[config.mk]
export PLATFORM = ihp-sg13g2
export DESIGN_NAME = multicycle_datapath
export DESIGN_NICKNAME = d
export VERILOG_FILES = /design/src/rtl/multicycle_datapath_pkg.sv /design/src/rtl/mc_reg_file.sv /design/src/rtl/multicycle_datapath.sv
export SDC_FILE = /design/constraint.sdc
export NUM_CORES = 1
export LEC_CHECK = 0
export ABC_AREA = 1
export ABC_CLOCK_PERIOD_IN_PS = 6900
export BUFFER_PORTS_ARGS = -buffer_cell sg13g2_buf_4
export CAP_MARGIN = 30
export CORE_MARGIN = 30
export CORE_UTILIZATION = 40
export DETAILED_ROUTE_END_ITERATION = 10
export PLACE_DENSITY = 0.56
export SYNTH_ARGS = -nofsm -noshare
export SYNTH_HDL_FRONTEND = slang
export SYNTH_SLANG_ARGS = --single-unit
[constraint.sdc]
create_clock -name clk -period 6.9 [get_ports clk]
set_clock_uncertainty 0.15 [all_clocks]
set_input_delay 0.69 -clock clk [delete_from_list [all_inputs] [get_ports clk]]
set_output_delay 0.69 -clock clk [all_outputs]
set_load 0.05 [all_outputs]
[src/rtl/multicycle_datapath_pkg.sv]
// rtl/multicycle_datapath_pkg.sv - shared types and helpers for the multicycle datapath
package multicycle_datapath_pkg;

    typedef enum logic [2:0] {
        ST_FETCH  = 3'd0,
        ST_DECODE = 3'd1,
        ST_EXEC   = 3'd2,
        ST_MEM    = 3'd3,
        ST_WB     = 3'd4,
        ST_HALT   = 3'd5
    } state_e;

    // Encoding presented by the external decoder on ALUop
    typedef enum logic [1:0] {
        ALUOP_ADD = 2'd0,
        ALUOP_SUB = 2'd1,
        ALUOP_AND = 2'd2,
        ALUOP_OR  = 2'd3
    } aluop_e;

    // Internal ALU function select
    typedef enum logic [2:0] {
        ALU_AND = 3'b000,
        ALU_OR  = 3'b001,
        ALU_ADD = 3'b010,
        ALU_SUB = 3'b110
    } alu_ctrl_e;

    typedef enum logic [2:0] {
        BR_EQ  = 3'd0,
        BR_NE  = 3'd1,
        BR_LT  = 3'd2,
        BR_LE  = 3'd3,
        BR_GT  = 3'd4,
        BR_GE  = 3'd5,
        BR_NV6 = 3'd6,
        BR_NV7 = 3'd7
    } br_cond_e;

    typedef struct packed {
        logic   regwdst;
        logic   alusrc;
        logic   mem2reg;
        logic   regw_en;
        logic   memr;
        logic   memw;
        logic   b;
        logic   jmp;
        logic   hlt;
        logic   imm;
        logic   upd_flag;
        aluop_e aluop;
    } ctrl_t;

    localparam int INSTR_W = 16;

    // Branch target computation always needs an add, whatever ALUop says
    function automatic alu_ctrl_e alu_ctrl_of(input aluop_e op, input logic is_branch);
        alu_ctrl_e c;
        c = ALU_ADD;
        if (!is_branch) begin
            case (op)
                ALUOP_ADD: c = ALU_ADD;
                ALUOP_SUB: c = ALU_SUB;
                ALUOP_AND: c = ALU_AND;
                ALUOP_OR:  c = ALU_OR;
                default:   c = ALU_ADD;
            endcase
        end
        return c;
    endfunction

    function automatic logic branch_taken(input logic [2:0] cond, input logic z, input logic n);
        logic t;
        t = 1'b0;
        case (br_cond_e'(cond))
            BR_EQ:   t = z;
            BR_NE:   t = !z;
            BR_LT:   t = n;
            BR_LE:   t = n | z;
            BR_GT:   t = !n & !z;
            BR_GE:   t = !n;
            default: t = 1'b0;
        endcase
        return t;
    endfunction

endpackage

[src/rtl/mc_reg_file.sv]
// rtl/mc_reg_file.sv - register file, two async read ports and one sync write port
module mc_reg_file
    import multicycle_datapath_pkg::*;
#(
    parameter int DATA_W = 16,
    parameter int NREGS  = 8
) (
    input  logic              clk,
    input  logic              rst,
    input  logic [2:0]        ra_addr,
    output logic [DATA_W-1:0] ra_data,
    input  logic [2:0]        rb_addr,
    output logic [DATA_W-1:0] rb_data,
    input  logic              we,
    input  logic [2:0]        wa,
    input  logic [DATA_W-1:0] wd
);

    // Storage spans the full 3-bit index space; entries at NREGS and above never load
    logic [DATA_W-1:0] regs [8];

    always_ff @(posedge clk or posedge rst) begin
        if (rst) begin
            for (int i = 0; i < 8; i++) begin
                regs[i] <= '0;
            end
        end else if (we && (int'(wa) < NREGS)) begin
            regs[wa] <= wd;
        end
    end

    assign ra_data = (int'(ra_addr) < NREGS) ? regs[ra_addr] : '0;
    assign rb_data = (int'(rb_addr) < NREGS) ? regs[rb_addr] : '0;

endmodule

[src/rtl/multicycle_datapath.sv]
// rtl/multicycle_datapath.sv - multicycle FETCH/DECODE/EXEC/MEM/WB datapath with single-port memory
module multicycle_datapath
    import multicycle_datapath_pkg::*;
#(
    parameter int DATA_W = 16,
    parameter int NREGS  = 8,
    parameter int PC_INC = 2
) (
    input  logic              clk,
    input  logic              rst,
    input  logic              regwdst,
    input  logic              ALUsrc,
    input  logic              mem2reg,
    input  logic              regw_en,
    input  logic              memr,
    input  logic              memw,
    input  logic              b,
    input  logic              jmp,
    input  logic              hlt,
    input  logic              imm,
    input  logic              upd_flag,
    input  logic [1:0]        ALUop,
    output logic [3:0]        opcode,
    output logic              mem_req,
    output logic              mem_we,
    output logic [DATA_W-1:0] mem_addr,
    output logic [DATA_W-1:0] mem_wdata,
    input  logic [DATA_W-1:0] mem_rdata,
    input  logic              mem_ack,
    output logic [DATA_W-1:0] pc_current,
    output logic [2:0]        state,
    output logic              retire,
    output logic              halted
);

    localparam logic [DATA_W-1:0] PC_STEP = DATA_W'(PC_INC);

    state_e               state_q, state_d;
    logic [INSTR_W-1:0]   instr_q;
    ctrl_t                ctrl_q, ctrl_in;
    logic [DATA_W-1:0]    a_q, b_q, alu_q, ld_q;
    logic                 z_q, n_q;

    logic [DATA_W-1:0]    rd_a, rd_b;
    logic [DATA_W-1:0]    pc_inc, imm_sext, imm_zext, jmp_target;
    logic [DATA_W-1:0]    alu_a, alu_b, alu_res;
    logic                 taken;
    logic                 rf_we;
    logic [2:0]           rf_wa;
    logic [DATA_W-1:0]    rf_wd;

    assign opcode     = instr_q[15:12];
    assign state      = state_q;
    assign halted     = (state_q == ST_HALT);
    assign mem_wdata  = b_q;
    assign pc_inc     = pc_current + PC_STEP;
    assign imm_sext   = {{(DATA_W-6){instr_q[5]}}, instr_q[5:0]};
    assign imm_zext   = {{(DATA_W-9){1'b0}}, instr_q[8:0]};
    assign jmp_target = {pc_inc[DATA_W-1:13], instr_q[11:0], 1'b0};

    always_comb begin
        ctrl_in          = '0;
        ctrl_in.regwdst  = regwdst;
        ctrl_in.alusrc   = ALUsrc;
        ctrl_in.mem2reg  = mem2reg;
        ctrl_in.regw_en  = regw_en;
        ctrl_in.memr     = memr;
        ctrl_in.memw     = memw;
        ctrl_in.b        = b;
        ctrl_in.jmp      = jmp;
        ctrl_in.hlt      = hlt;
        ctrl_in.imm      = imm;
        ctrl_in.upd_flag = upd_flag;
        ctrl_in.aluop    = aluop_e'(ALUop);
    end

    mc_reg_file #(
        .DATA_W (DATA_W),
        .NREGS  (NREGS)
    ) u_rf (
        .clk     (clk),
        .rst     (rst),
        .ra_addr (instr_q[11:9]),
        .ra_data (rd_a),
        .rb_addr (instr_q[8:6]),
        .rb_data (rd_b),
        .we      (rf_we),
        .wa      (rf_wa),
        .wd      (rf_wd)
    );

    always_comb begin
        alu_a   = ctrl_q.b ? pc_inc : a_q;
        alu_b   = (ctrl_q.b || ctrl_q.alusrc) ? imm_sext : b_q;
        alu_res = '0;
        case (alu_ctrl_of(ctrl_q.aluop, ctrl_q.b))
            ALU_ADD: alu_res = alu_a + alu_b;
            ALU_SUB: alu_res = alu_a - alu_b;
            ALU_AND: alu_res = alu_a & alu_b;
            ALU_OR:  alu_res = alu_a | alu_b;
            default: alu_res = alu_a + alu_b;
        endcase
        taken = branch_taken(instr_q[11:9], z_q, n_q);
    end

    always_comb begin
        rf_we = (state_q == ST_WB) && ctrl_q.regw_en;
        rf_wa = ctrl_q.imm ? instr_q[11:9] : (ctrl_q.regwdst ? instr_q[5:3] : instr_q[8:6]);
        rf_wd = ctrl_q.imm ? imm_zext : (ctrl_q.mem2reg ? ld_q : alu_q);
    end

    always_ff @(posedge clk or posedge rst) begin
        if (rst) begin
            state_q <= ST_FETCH;
        end else begin
            state_q <= state_d;
        end
    end

    always_comb begin
        state_d  = state_q;
        mem_req  = 1'b0;
        mem_we   = 1'b0;
        mem_addr = pc_current;
        retire   = 1'b0;
        case (state_q)
            ST_FETCH: begin
                mem_req = 1'b1;
                if (mem_ack) state_d = ST_DECODE;
            end
            ST_DECODE: state_d = ST_EXEC;
            ST_EXEC: begin
                if (ctrl_q.hlt) begin
                    state_d = ST_HALT;
                    retire  = 1'b1;
                end else if (ctrl_q.jmp || ctrl_q.b) begin
                    state_d = ST_FETCH;
                    retire  = 1'b1;
                end else if (ctrl_q.memr || ctrl_q.memw) begin
                    state_d = ST_MEM;
                end else begin
                    state_d = ST_WB;
                end
            end
            ST_MEM: begin
                mem_req  = 1'b1;
                mem_we   = ctrl_q.memw;
                mem_addr = alu_q;
                if (mem_ack) begin
                    if (ctrl_q.memw) begin
                        state_d = ST_FETCH;
                        retire  = 1'b1;
                    end else begin
                        state_d = ST_WB;
                    end
                end
            end
            ST_WB: begin
                state_d = ST_FETCH;
                retire  = 1'b1;
            end
            ST_HALT: state_d = ST_HALT;
            default: state_d = ST_FETCH;
        endcase
    end

    always_ff @(posedge clk or posedge rst) begin
        if (rst) begin
            pc_current <= '0;
            instr_q    <= '0;
            ctrl_q     <= '0;
            a_q        <= '0;
            b_q        <= '0;
            alu_q      <= '0;
            ld_q       <= '0;
            z_q        <= 1'b0;
            n_q        <= 1'b0;
        end else begin
            case (state_q)
                ST_FETCH: begin
                    if (mem_ack) instr_q <= mem_rdata[INSTR_W-1:0];
                end
                ST_DECODE: begin
                    ctrl_q <= ctrl_in;
                    a_q    <= rd_a;
                    b_q    <= rd_b;
                end
                ST_EXEC: begin
                    alu_q <= alu_res;
                    if (ctrl_q.upd_flag) begin
                        z_q <= (alu_res == '0);
                        n_q <= alu_res[DATA_W-1];
                    end
                    // Branch uses the result being latched into alu_q this same cycle
                    if (!ctrl_q.hlt) begin
                        if (ctrl_q.jmp)    pc_current <= jmp_target;
                        else if (ctrl_q.b) pc_current <= taken ? alu_res : pc_inc;
                    end
                end
                ST_MEM: begin
                    if (mem_ack) begin
                        if (ctrl_q.memw) pc_current <= pc_inc;
                        else             ld_q       <= mem_rdata;
                    end
                end
                ST_WB: pc_current <= pc_inc;
                default: ;
            endcase
        end
    end

endmodule

==> impl_metrics.tcl, run 1 <==
set metrics [dict create \
    ys_ff_latch 242 \
    fin_crit_ns 3.12 \
    crit_type "register to register" \
    setup_tns_ns 0 \
    clockBufferDepth 3 \
    die_h_um 312 \
    grt_usage_pct 8.85 \
    path_delay_family "simple AND/OR/NAND/NOR gates" \
    vias 13200 \
    place_ws_ns 3.86 \
    drv_slew 0 \
    finalNonFillerCells 1952 \
    via_per_inst 6.74 \
    status "complete, no violations" \
    syn-mean-instance-area_um2 14.3 \
    fp.coreArea_um2 62600 \
    slew_headroom_pct 76.6 \
    rows 66 \
    cts_root_buf "buf_8" \
    crit_path_frequent_cell "nand2_1" \
    drive_gt1_share_pct 9.63 \
    gp_congestion 0.503 \
    endpoint_kind "register" \
    syn2layout_area_growth_pct 13.1 \
    synth_comb_area_leader "compound AO/OA/AOI/OAI gates" \
    grt_pass1_vias 13000 \
    postCtsResizedCells 0 \
    required_ns 6.93 \
    maxCapViolations 0 \
    crit_arrival_ns 3.15 \
    worstSetupStartpointType "register" \
    rsz0062_at_grt "no" \
    power_density_nw_per_um2 259 \
    syn-cell-area_um2 25300 \
    hold_depth 2 \
    yosysWarnings 1 \
    wl_per_cell_um 34.3 \
    drc_errors 0 \
    clkSinkCount 242 \
    rr_startpoint "ctrl_q[6]" \
    whs_endpoint "instr_q[15]" \
    clock_latency_ns 0.30 \
    io_buffers 90 \
    r2r_slack_ns 3.78 \
    grt-ovfl-total 0 \
    r2r_end "z_q" \
    finalPower_mw 7.43 \
    start_util_pct 40.4 \
    ant_nets 0 \
    drt-initial-drc-count 816 \
    layout_common_cells "271 x o21ai_1, 245 x nand2_1, 242 x dfrbpq_1, 214 x inv_1, 179 x buf_1" \
    fin_ws_ns 3.78 \
    dieArea_um2 97100 \
    muxShareOfSynthArea_pct 4.88 \
    path_max_fanout 8 \
    yosys.area_share.simple_pct 18.0 \
    holdBufCountCts 0 \
    hold_viol_final 0 \
    grt_pass1_wl_um 98900 \
    taps 0 \
    ys_types 33 \
    wirelength_um 66900 \
    synth_xor_area_share_pct 1.78 \
    nFillCells 3800 \
    antenna_found_initial 0 \
    die_w_um 312 \
    crit_path_top_delay_cell "dfrbpq_1" \
    worstHoldStart "instr_q[15]" \
    dp_cells 1910 \
    synth-compound-area-share_pct 19.8 \
    drv_fanout 0 \
    syn_nets 1800 \
    ir_worst_vdd_v 0.00758 \
    hp-class "register to register" \
    max_slew.worst_pin.slew_ns 0.587 \
    grt_max_degree 9 \
    path_clk_slew_ns 0.02 \
    cts_tree "built" \
    nNetsFinal 1984 \
    max_stage_delay_ns 0.25 \
    reg2reg_depth 26 \
    synth_seq_area_share_pct 46.9 \
    period_share_pct 45.2 \
    final_common_cell "o21ai_1" \
    setup_violations 0 \
    whs_ns 0.140 \
    pin_count 91 \
    critical_path_buf_inv_count 2 \
    p_leak_nw 2270 \
    antennaDiodeCount 0 \
    dp_hpwl_um 53000 \
    numCtsBuffers 40 \
    fmax_ghz 0.321 \
    cts_setup_buffers 0 \
    drt_pass1_iterations 4 \
    synthCells 1768 \
    htreeDepth 3 \
]
-- routing by layer --
metal | wire length [µm] | track usage [%] | share of wire [%] | vias to the layer above
Metal3 | 32000 | 15.1 | 48 | 351
Metal1 | - | - | - | 6462
Metal2 | 32400 | 20.5 | 48 | 6338
Metal4 | 2340 | 0.153 | 3.5 | 2
Metal5 | 139 | 0.0666 | 0.21 | -
-- cell usage after synthesis (all sizes together) --
cell type	count	area (µm²)
nand2	277	2130
o21ai	271	2460
dfrbpq	242	11900
inv	219	1200
a21oi	170	1550
buf	127	1010
nand3	118	1070
nor2	91	689
a22oi	78	846
mux2	68	1230
xnor2	24	348
and2	13	118
nand2b	13	118
nor2b	13	143
nor3	10	105
nand3b	7	88.9
xor2	7	102
a21o	6	76.2
a221oi	6	87.1
nand4	4	43.5
or2	3	29.0
nor4	1	10.9
-- logic make-up (layout without fill, tap and decap cells) --
family	after synthesis	in the layout
AOI/OAI and AO/OA	531	531
xor gates and xnor gates	31	31
buffers and inverters	346	530
DFF	242	242
muxes	68	68
and+or+nand+nor	550	550
-- flip-flops by register name, indices dropped and copies added, names as in the netlist --
| name | count |
|---|---|
| u_rf.regs | 128 |
| a_q | 16 |
| alu_q | 16 |
| instr_q | 16 |
| ld_q | 16 |
| mem_wdata | 16 |
| pc_current | 16 |
| ctrl_q | 13 |
| state | 3 |
| n_q | 1 |
| z_q | 1 |
-- tightest hold or removal path, cell delays in order, from the launching register on --
cell and delay, ns:
dfrbpq_1 0.18, nand2_1 0.04, o21ai_1 0.04
-- layout make-up --
class | count | area [µm²] | area share, %
Clock buffer | 42 | 1710 | 5.97
Inverter | 219 | 1200 | 4.20
Multi-Input combinational cell | 1180 | 11200 | 39.3
Sequential cell | 242 | 11900 | 41.4
Timing Repair Buffer | 269 | 2610 | 9.10
-- where the power goes --
group          switching [mW]  total, mW  internal (mW)
logic                    2.18       3.23           1.06
registers               0.300       2.97           2.67
clock network           0.431       1.22          0.789
total                    2.91       7.43           4.52
-- how the worst max path moves through the flow --
stage | from | to | slack [ns] | cells past startpoint
after floorplan | rst | a_q[0] | 1.76 | 1
after global placement | ctrl_q[6] | z_q | 3.91 | 23
after detailed placement | ctrl_q[6] | z_q | 3.86 | 23
after CTS | ctrl_q[6] | z_q | 3.85 | 25
after global routing | ctrl_q[6] | z_q | 3.51 | 25
final | ctrl_q[6] | z_q | 3.78 | 26
-- stage by stage --
stage | util [%] | instance area (µm²)
2_1_floorplan | - | 25300
3_3_place_gp | 43.0 | 26900
3_5_place_dp | 43.0 | 26900
4_1_cts | 45.7 | 28600
5_1_grt | 45.7 | 28600
6_report | 45.7 | 28600
No activity file was read; power rests on OpenSTA's default activity.
==> run 2: changes to the inputs <==
--- a/config.mk
+++ b/config.mk
@@ -6,13 +6,13 @@
 export NUM_CORES = 1
 export LEC_CHECK = 0
 export ABC_AREA = 1
-export ABC_CLOCK_PERIOD_IN_PS = 6900
+export ABC_CLOCK_PERIOD_IN_PS = 2800
 export BUFFER_PORTS_ARGS = -buffer_cell sg13g2_buf_4
 export CAP_MARGIN = 30
 export CORE_MARGIN = 30
 export CORE_UTILIZATION = 40
 export DETAILED_ROUTE_END_ITERATION = 10
-export PLACE_DENSITY = 0.56
+export PLACE_DENSITY = 0.59
 export SYNTH_ARGS = -nofsm -noshare
 export SYNTH_HDL_FRONTEND = slang
 export SYNTH_SLANG_ARGS = --single-unit
==> constraint.sdc (replaced) <==
create_clock -name clk -period 2.8 [get_ports clk]
set_clock_uncertainty 0.15 [all_clocks]
set_input_delay 0.28 -clock clk [delete_from_list [all_inputs] [get_ports clk]]
set_output_delay 0.28 -clock clk [all_outputs]
set_load 0.05 [all_outputs]
==> run 2 against run 1 <==
  * The run now ends with setup timing unresolved
  * Fmax increased by 9.5%
  * Die area unchanged
  * Global-route usage decreased by 0.11 points
  * Sequential cell count unchanged
  * Register-to-register slack got worse by 3.8 ns
  * Sequential power increased by 140%
  * First-iteration DRC count decreased by 3.1%
  * Cell area increased by 2.8%
  * Wire length decreased by 0.76%
  * Worst hold slack got worse by 0.12 ns
  * Clock-buffer cell count unchanged
  * Core utilization increased by 1.3 points
==> impl_metrics.tcl, run 2 (synthesis results as in run 1) <==
set metrics [dict create \
    clock_latency_ns 0.30 \
    gp_congestion 0.513 \
    slew_headroom_pct 78.5 \
    required_ns 2.83 \
    wl_per_cell_um 32.7 \
    endpoint_kind "register" \
    fin_util_pct 47.0 \
    fmax_ghz 0.351 \
    dieArea_um2 97100 \
    grt_usage_pct 8.74 \
    p_leak_nw 2230 \
    numCtsBuffers 40 \
    setup_tns_ns -0.169 \
    grt_pass1_wl_um 98000 \
    via_per_inst 6.55 \
    period_share_pct 102 \
    setup_violations 5 \
    p_int_mw 11.4 \
    seqPwrFrac_pct 38.8 \
    antennaDiodeCount 0 \
    io_buffers 90 \
    drc_errors 0 \
    maxCapViolations 0 \
    syn2layout_area_growth_pct 16.3 \
    critical_path_buf_inv_count 2 \
    fp.coreArea_um2 62600 \
    fin_ws_ns -0.0495 \
    drive_gt1_share_pct 10.8 \
    cts_tree "built" \
    drt-initial-drc-count 791 \
    grt-ovfl-total 0 \
    status "finished, violations left" \
    placed_area_um2 27200 \
    clockBufferDepth 3 \
    drv_slew 0 \
    p_clk_share_pct 16.2 \
    path_max_fanout 8 \
    finalNonFillerCells 2029 \
    antenna_found_initial 0 \
    grt_pass1_vias 13200 \
    wirelength_um 66400 \
    worstSetupStartpointType "register" \
    max_stage_delay_ns 0.19 \
    ant_nets 0 \
    crit_path_top_delay_cell "nand3_1" \
    htreeDepth 3 \
    taps 0 \
    die_w_um 312 \
    clkSinkCount 242 \
    die_h_um 312 \
    layout_common_cells "271 x o21ai_1, 240 x dfrbpq_1, 236 x nand2_1, 224 x buf_1, 212 x inv_1" \
    sw_frac_of_total_pct 39.1 \
    power.switching_mw 7.30 \
    ir_worst_vdd_v 0.0176 \
    power_density_nw_per_um2 635 \
    path_delay_family "simple AND/OR/NAND/NOR gates" \
    pwr-share-comb_pct 45.1 \
    cts_root_buf "buf_8" \
    vias 13300 \
    drv_fanout 0 \
    crit_path_frequent_cell "nand2_2" \
    final_common_cell "o21ai_1" \
    grt_max_degree 9 \
    start_util_pct 40.4 \
    largest_reg_flops 128 \
    rows 66 \
    dp_cells 1949 \
    path_clk_slew_ns 0.02 \
    violations "setup timing" \
    crit_type "register to register" \
    hp-class "input pin to register" \
    dp_hpwl_um 52900 \
    max_slew.worst_pin.slew_ns 0.539 \
    rsz0062_at_grt "yes" \
    nNetsFinal 2061 \
    final_area_um2 29400 \
    pin_count 91 \
    regMostFlops "u_rf.regs" \
    drt_pass1_iterations 5 \
    finalPower_mw 18.7 \
    crit_arrival_ns 2.88 \
    fin_crit_ns 2.85 \
    nFillCells 3764 \
    hold_viol_final 0 \
]
[run 2: cell count changes in the layout (fill, tap and decap cells not counted), sizes merged]
cell,before,now
buf,311,372
dlygate4sd3,0,16
[run 2: final cells by class]
type | instances | area, µm² | share of cell area (%)
clock buffers | 42 | 1710 | 5.81
inverters | 219 | 1200 | 4.09
multi-input cells | 1180 | 11300 | 38.4
flip-flops and latches | 242 | 11900 | 40.3
repair buffers | 346 | 3360 | 11.4
[run 2: repair_timing]
action                                  CTS  global route
endpoints found under the setup margin    3            13
pin swaps                                 0            17
hold buffers                             11             5
endpoints found under the hold margin    11             8
setup buffers                             0            22
gates resized for setup                   1            22
gates cloned                              0             0
[run 2: worst register-to-register path: cells and delay by family (launching register included)]
family                 cells  stage delay (ns)
XOR/XNOR                   1             0.12
flip-flops                 1             0.18
AO/OA/AOI/OAI              1             0.09
buffers and inverters      2             0.16
AND/OR/NAND/NOR           24             2.05
[run 2: power groups by stage]
stage	registers [mW]	logic, mW	clock network (mW)
floorplan	7.34	5.27	0
global placement	7.26	7.99	0
detailed placement	7.28	8.02	0
CTS	7.24	8.07	3.01
global route	7.35	9.22	3.14
finish	7.24	8.42	3.02
[run 2: worst paths after layout]
kind,cells after the start,to,slack [ns],from
setup / recovery,28,pc_current[15],-0.05,ctrl_q[11]
hold / removal,3,ctrl_q[3],0.02,imm
setup reg to reg,28,pc_current[15],-0.05,ctrl_q[11]
hold reg to reg,2,ld_q[14],0.14,ld_q[14]
max in group asynchronous,6,u_rf.regs[81],1.51,rst
min in group asynchronous,2,ld_q[13],0.14,rst
[run 2: stage by stage]
step                      hold slack, ns  worst slack, ns
after floorplan                    0.116           0.0903
after global placement             0.132           0.0913
after detailed placement           0.137         -0.00420
after CTS                      0.0000309           0.0203
after global routing             0.00265           -0.255
final                             0.0189          -0.0495
[run 2: routing by layer]
metal	vias to the layer above	GRT usage, %	wire length [µm]
Metal1	6634	-	-
Metal2	6272	19.8	31700
Metal3	374	15.3	32000
Metal4	2	0.336	2670
Metal5	-	0	4
==> run 3: changes to the inputs <==
==> constraint.sdc (replaced) <==
create_clock -name clk -period 2.8 [get_ports clk]
set_clock_uncertainty 0.15 [all_clocks]
set_input_delay 0.28 -clock clk [delete_from_list [all_inputs] [get_ports clk]]
set_output_delay 0.28 -clock clk [all_outputs]
set_load 0.1 [all_outputs]
==> run 3 against run 2 <==
  * The flow still finishes with violations (setup timing)
  * Core utilization increased by 0.24 points
  * Cell area grew 0.51%
  * Clock-buffer cell count is the same
  * Combinational power up 12%
  * Critical path type unchanged
  * Critical endpoint unchanged
==> impl_metrics.tcl, run 3 (synthesis results as in run 1) <==
set metrics [dict create \
    fin_util_pct 47.2 \
    crit_path_top_delay_cell "nand3_1" \
    numCtsBuffers 40 \
    ant_nets 0 \
    finalNonFillerCells 2039 \
    whs_ns 0.0313 \
    slew_headroom_pct 70.4 \
    required_ns 2.84 \
    grt_max_degree 9 \
    ir_worst_vdd_v 0.0185 \
    rows 66 \
    clockBufferDepth 3 \
    taps 0 \
    nNetsFinal 2071 \
    max_stage_delay_ns 0.20 \
    max_slew.worst_pin.slew_ns 0.742 \
    maxCapViolations 0 \
    crit_arrival_ns 2.93 \
    path_clk_slew_ns 0.03 \
    wirelength_um 67600 \
    regMostFlops "u_rf.regs" \
    dieArea_um2 97100 \
    rsz0062_at_grt "yes" \
    hold_viol_final 0 \
    fin_ws_ns -0.0974 \
    dp_cells 1954 \
    crit_path_frequent_cell "nand2_2" \
    die_h_um 312 \
    p_leak_nw 2230 \
    antennaDiodeCount 0 \
    grt-ovfl-total 0 \
    fin_crit_ns 2.90 \
    routedLengthmetal2_um 32400 \
    grt_pass1_wl_um 99200 \
    clock_latency_ns 0.30 \
    hp-class "input pin to register" \
    start_util_pct 40.4 \
    setup_tns_ns -0.461 \
    dr_wl_metal4_um 3400 \
    drv_fanout 0 \
    drt_pass1_iterations 5 \
    largest_reg_flops 128 \
    crit_type "register to register" \
    grt_usage_pct 8.86 \
    fp.coreArea_um2 62600 \
    io_buffers 90 \
    fmax_ghz 0.345 \
    cts_tree "built" \
    vias 13600 \
    drt-initial-drc-count 883 \
    die_w_um 312 \
    worstSetupStartpointType "register" \
    pin_count 91 \
    gp_congestion 0.505 \
    status "finished, violations left" \
    clkSinkCount 242 \
    period_share_pct 103 \
    path_max_fanout 8 \
    layout_common_cells "271 x o21ai_1, 241 x dfrbpq_1, 234 x nand2_1, 231 x buf_1, 209 x inv_1" \
    drive_gt1_share_pct 11.7 \
    violations "setup timing" \
    endpoint_kind "register" \
    htreeDepth 3 \
    grt_pass1_vias 13300 \
    power_density_nw_per_um2 665 \
    drc_errors 0 \
    drv_slew 0 \
    cts_root_buf "buf_8" \
    final_common_cell "o21ai_1" \
    dp_hpwl_um 52700 \
    antenna_found_initial 0 \
    wl_per_cell_um 33.2 \
    setup_violations 9 \
    syn2layout_area_growth_pct 16.8 \
    wl_metal3_um 31700 \
    via_per_inst 6.66 \
]
run 3: changes by cell type in the layout (fill, tap and decap cells not counted), sizes merged:
cell	previous run	this run
buf	372	384
dlygate4sd3	16	14
run 3: cell type report:
type                    instances  area, µm²
clock buffers                  42       1710
fillers                      3737      33100
inverters                     219       1210
multi-input cells            1180      11300
flip-flops and latches        242      11900
repair buffers                356       3460
run 3: worst max-delay path: cells and delay by family (launching register included):
kind / cells / cell delay (ns)
AO/OA/AOI/OAI: 1 / 0.09
buffers and inverters: 1 / 0.12
XOR/XNOR: 2 / 0.26
AND/OR/NAND/NOR: 25 / 1.98
flip-flops: 1 / 0.18
run 3: what timing repair did:
item / 4_1_cts / 5_1_grt
resized for setup: 3 / 32
setup endpoints to repair: 5 / 14
setup buffers: 5 / 25
endpoints found under the hold margin: 16 / 1
pin swaps: 3 / 18
gates cloned: 0 / 0
hold buffers: 13 / 1
run 3: path summary, 6_finish.rpt:
kind / depth (start not counted) / slack, ns / to / startpoint
max in group asynchronous: 6 / 1.62 / u_rf.regs[88] / rst
min in group asynchronous: 2 / 0.14 / pc_current[3] / rst
min reg2reg: 2 / 0.14 / ld_q[13] / ld_q[13]
min: 3 / 0.03 / ld_q[8] / mem_rdata[8]
max: 29 / -0.1 / pc_current[15] / ctrl_q[6]
max reg2reg: 29 / -0.1 / pc_current[15] / ctrl_q[6]
run 3: metal layers:
metal / vias to the layer above / part of all wire (%) / global-route usage [%]
Metal1: 6646 / - / -
Metal2: 6433 / 48 / 20.7
Metal3: 495 / 47 / 15.0
Metal4: 11 / 5.0 / 0.283
Metal5: - / 0.13 / 0
run 3: through the flow:
stage	cell area (µm²)	setup slack, ns	total power [mW]
after floorplan	25300	0.00365	13.3
after global placement	27300	0.0137	16.0
after detailed placement	27300	-0.0731	16.1
after CTS	29300	0.00344	19.2
after global routing	29600	-0.308	20.7
final	29600	-0.0974	19.7
run 3: where the power goes:
group | internal, mW | switching (mW)
clock | 1.95 | 1.08
sequential | 6.58 | 0.676
combinational | 3.00 | 6.40
total | 11.5 | 8.15
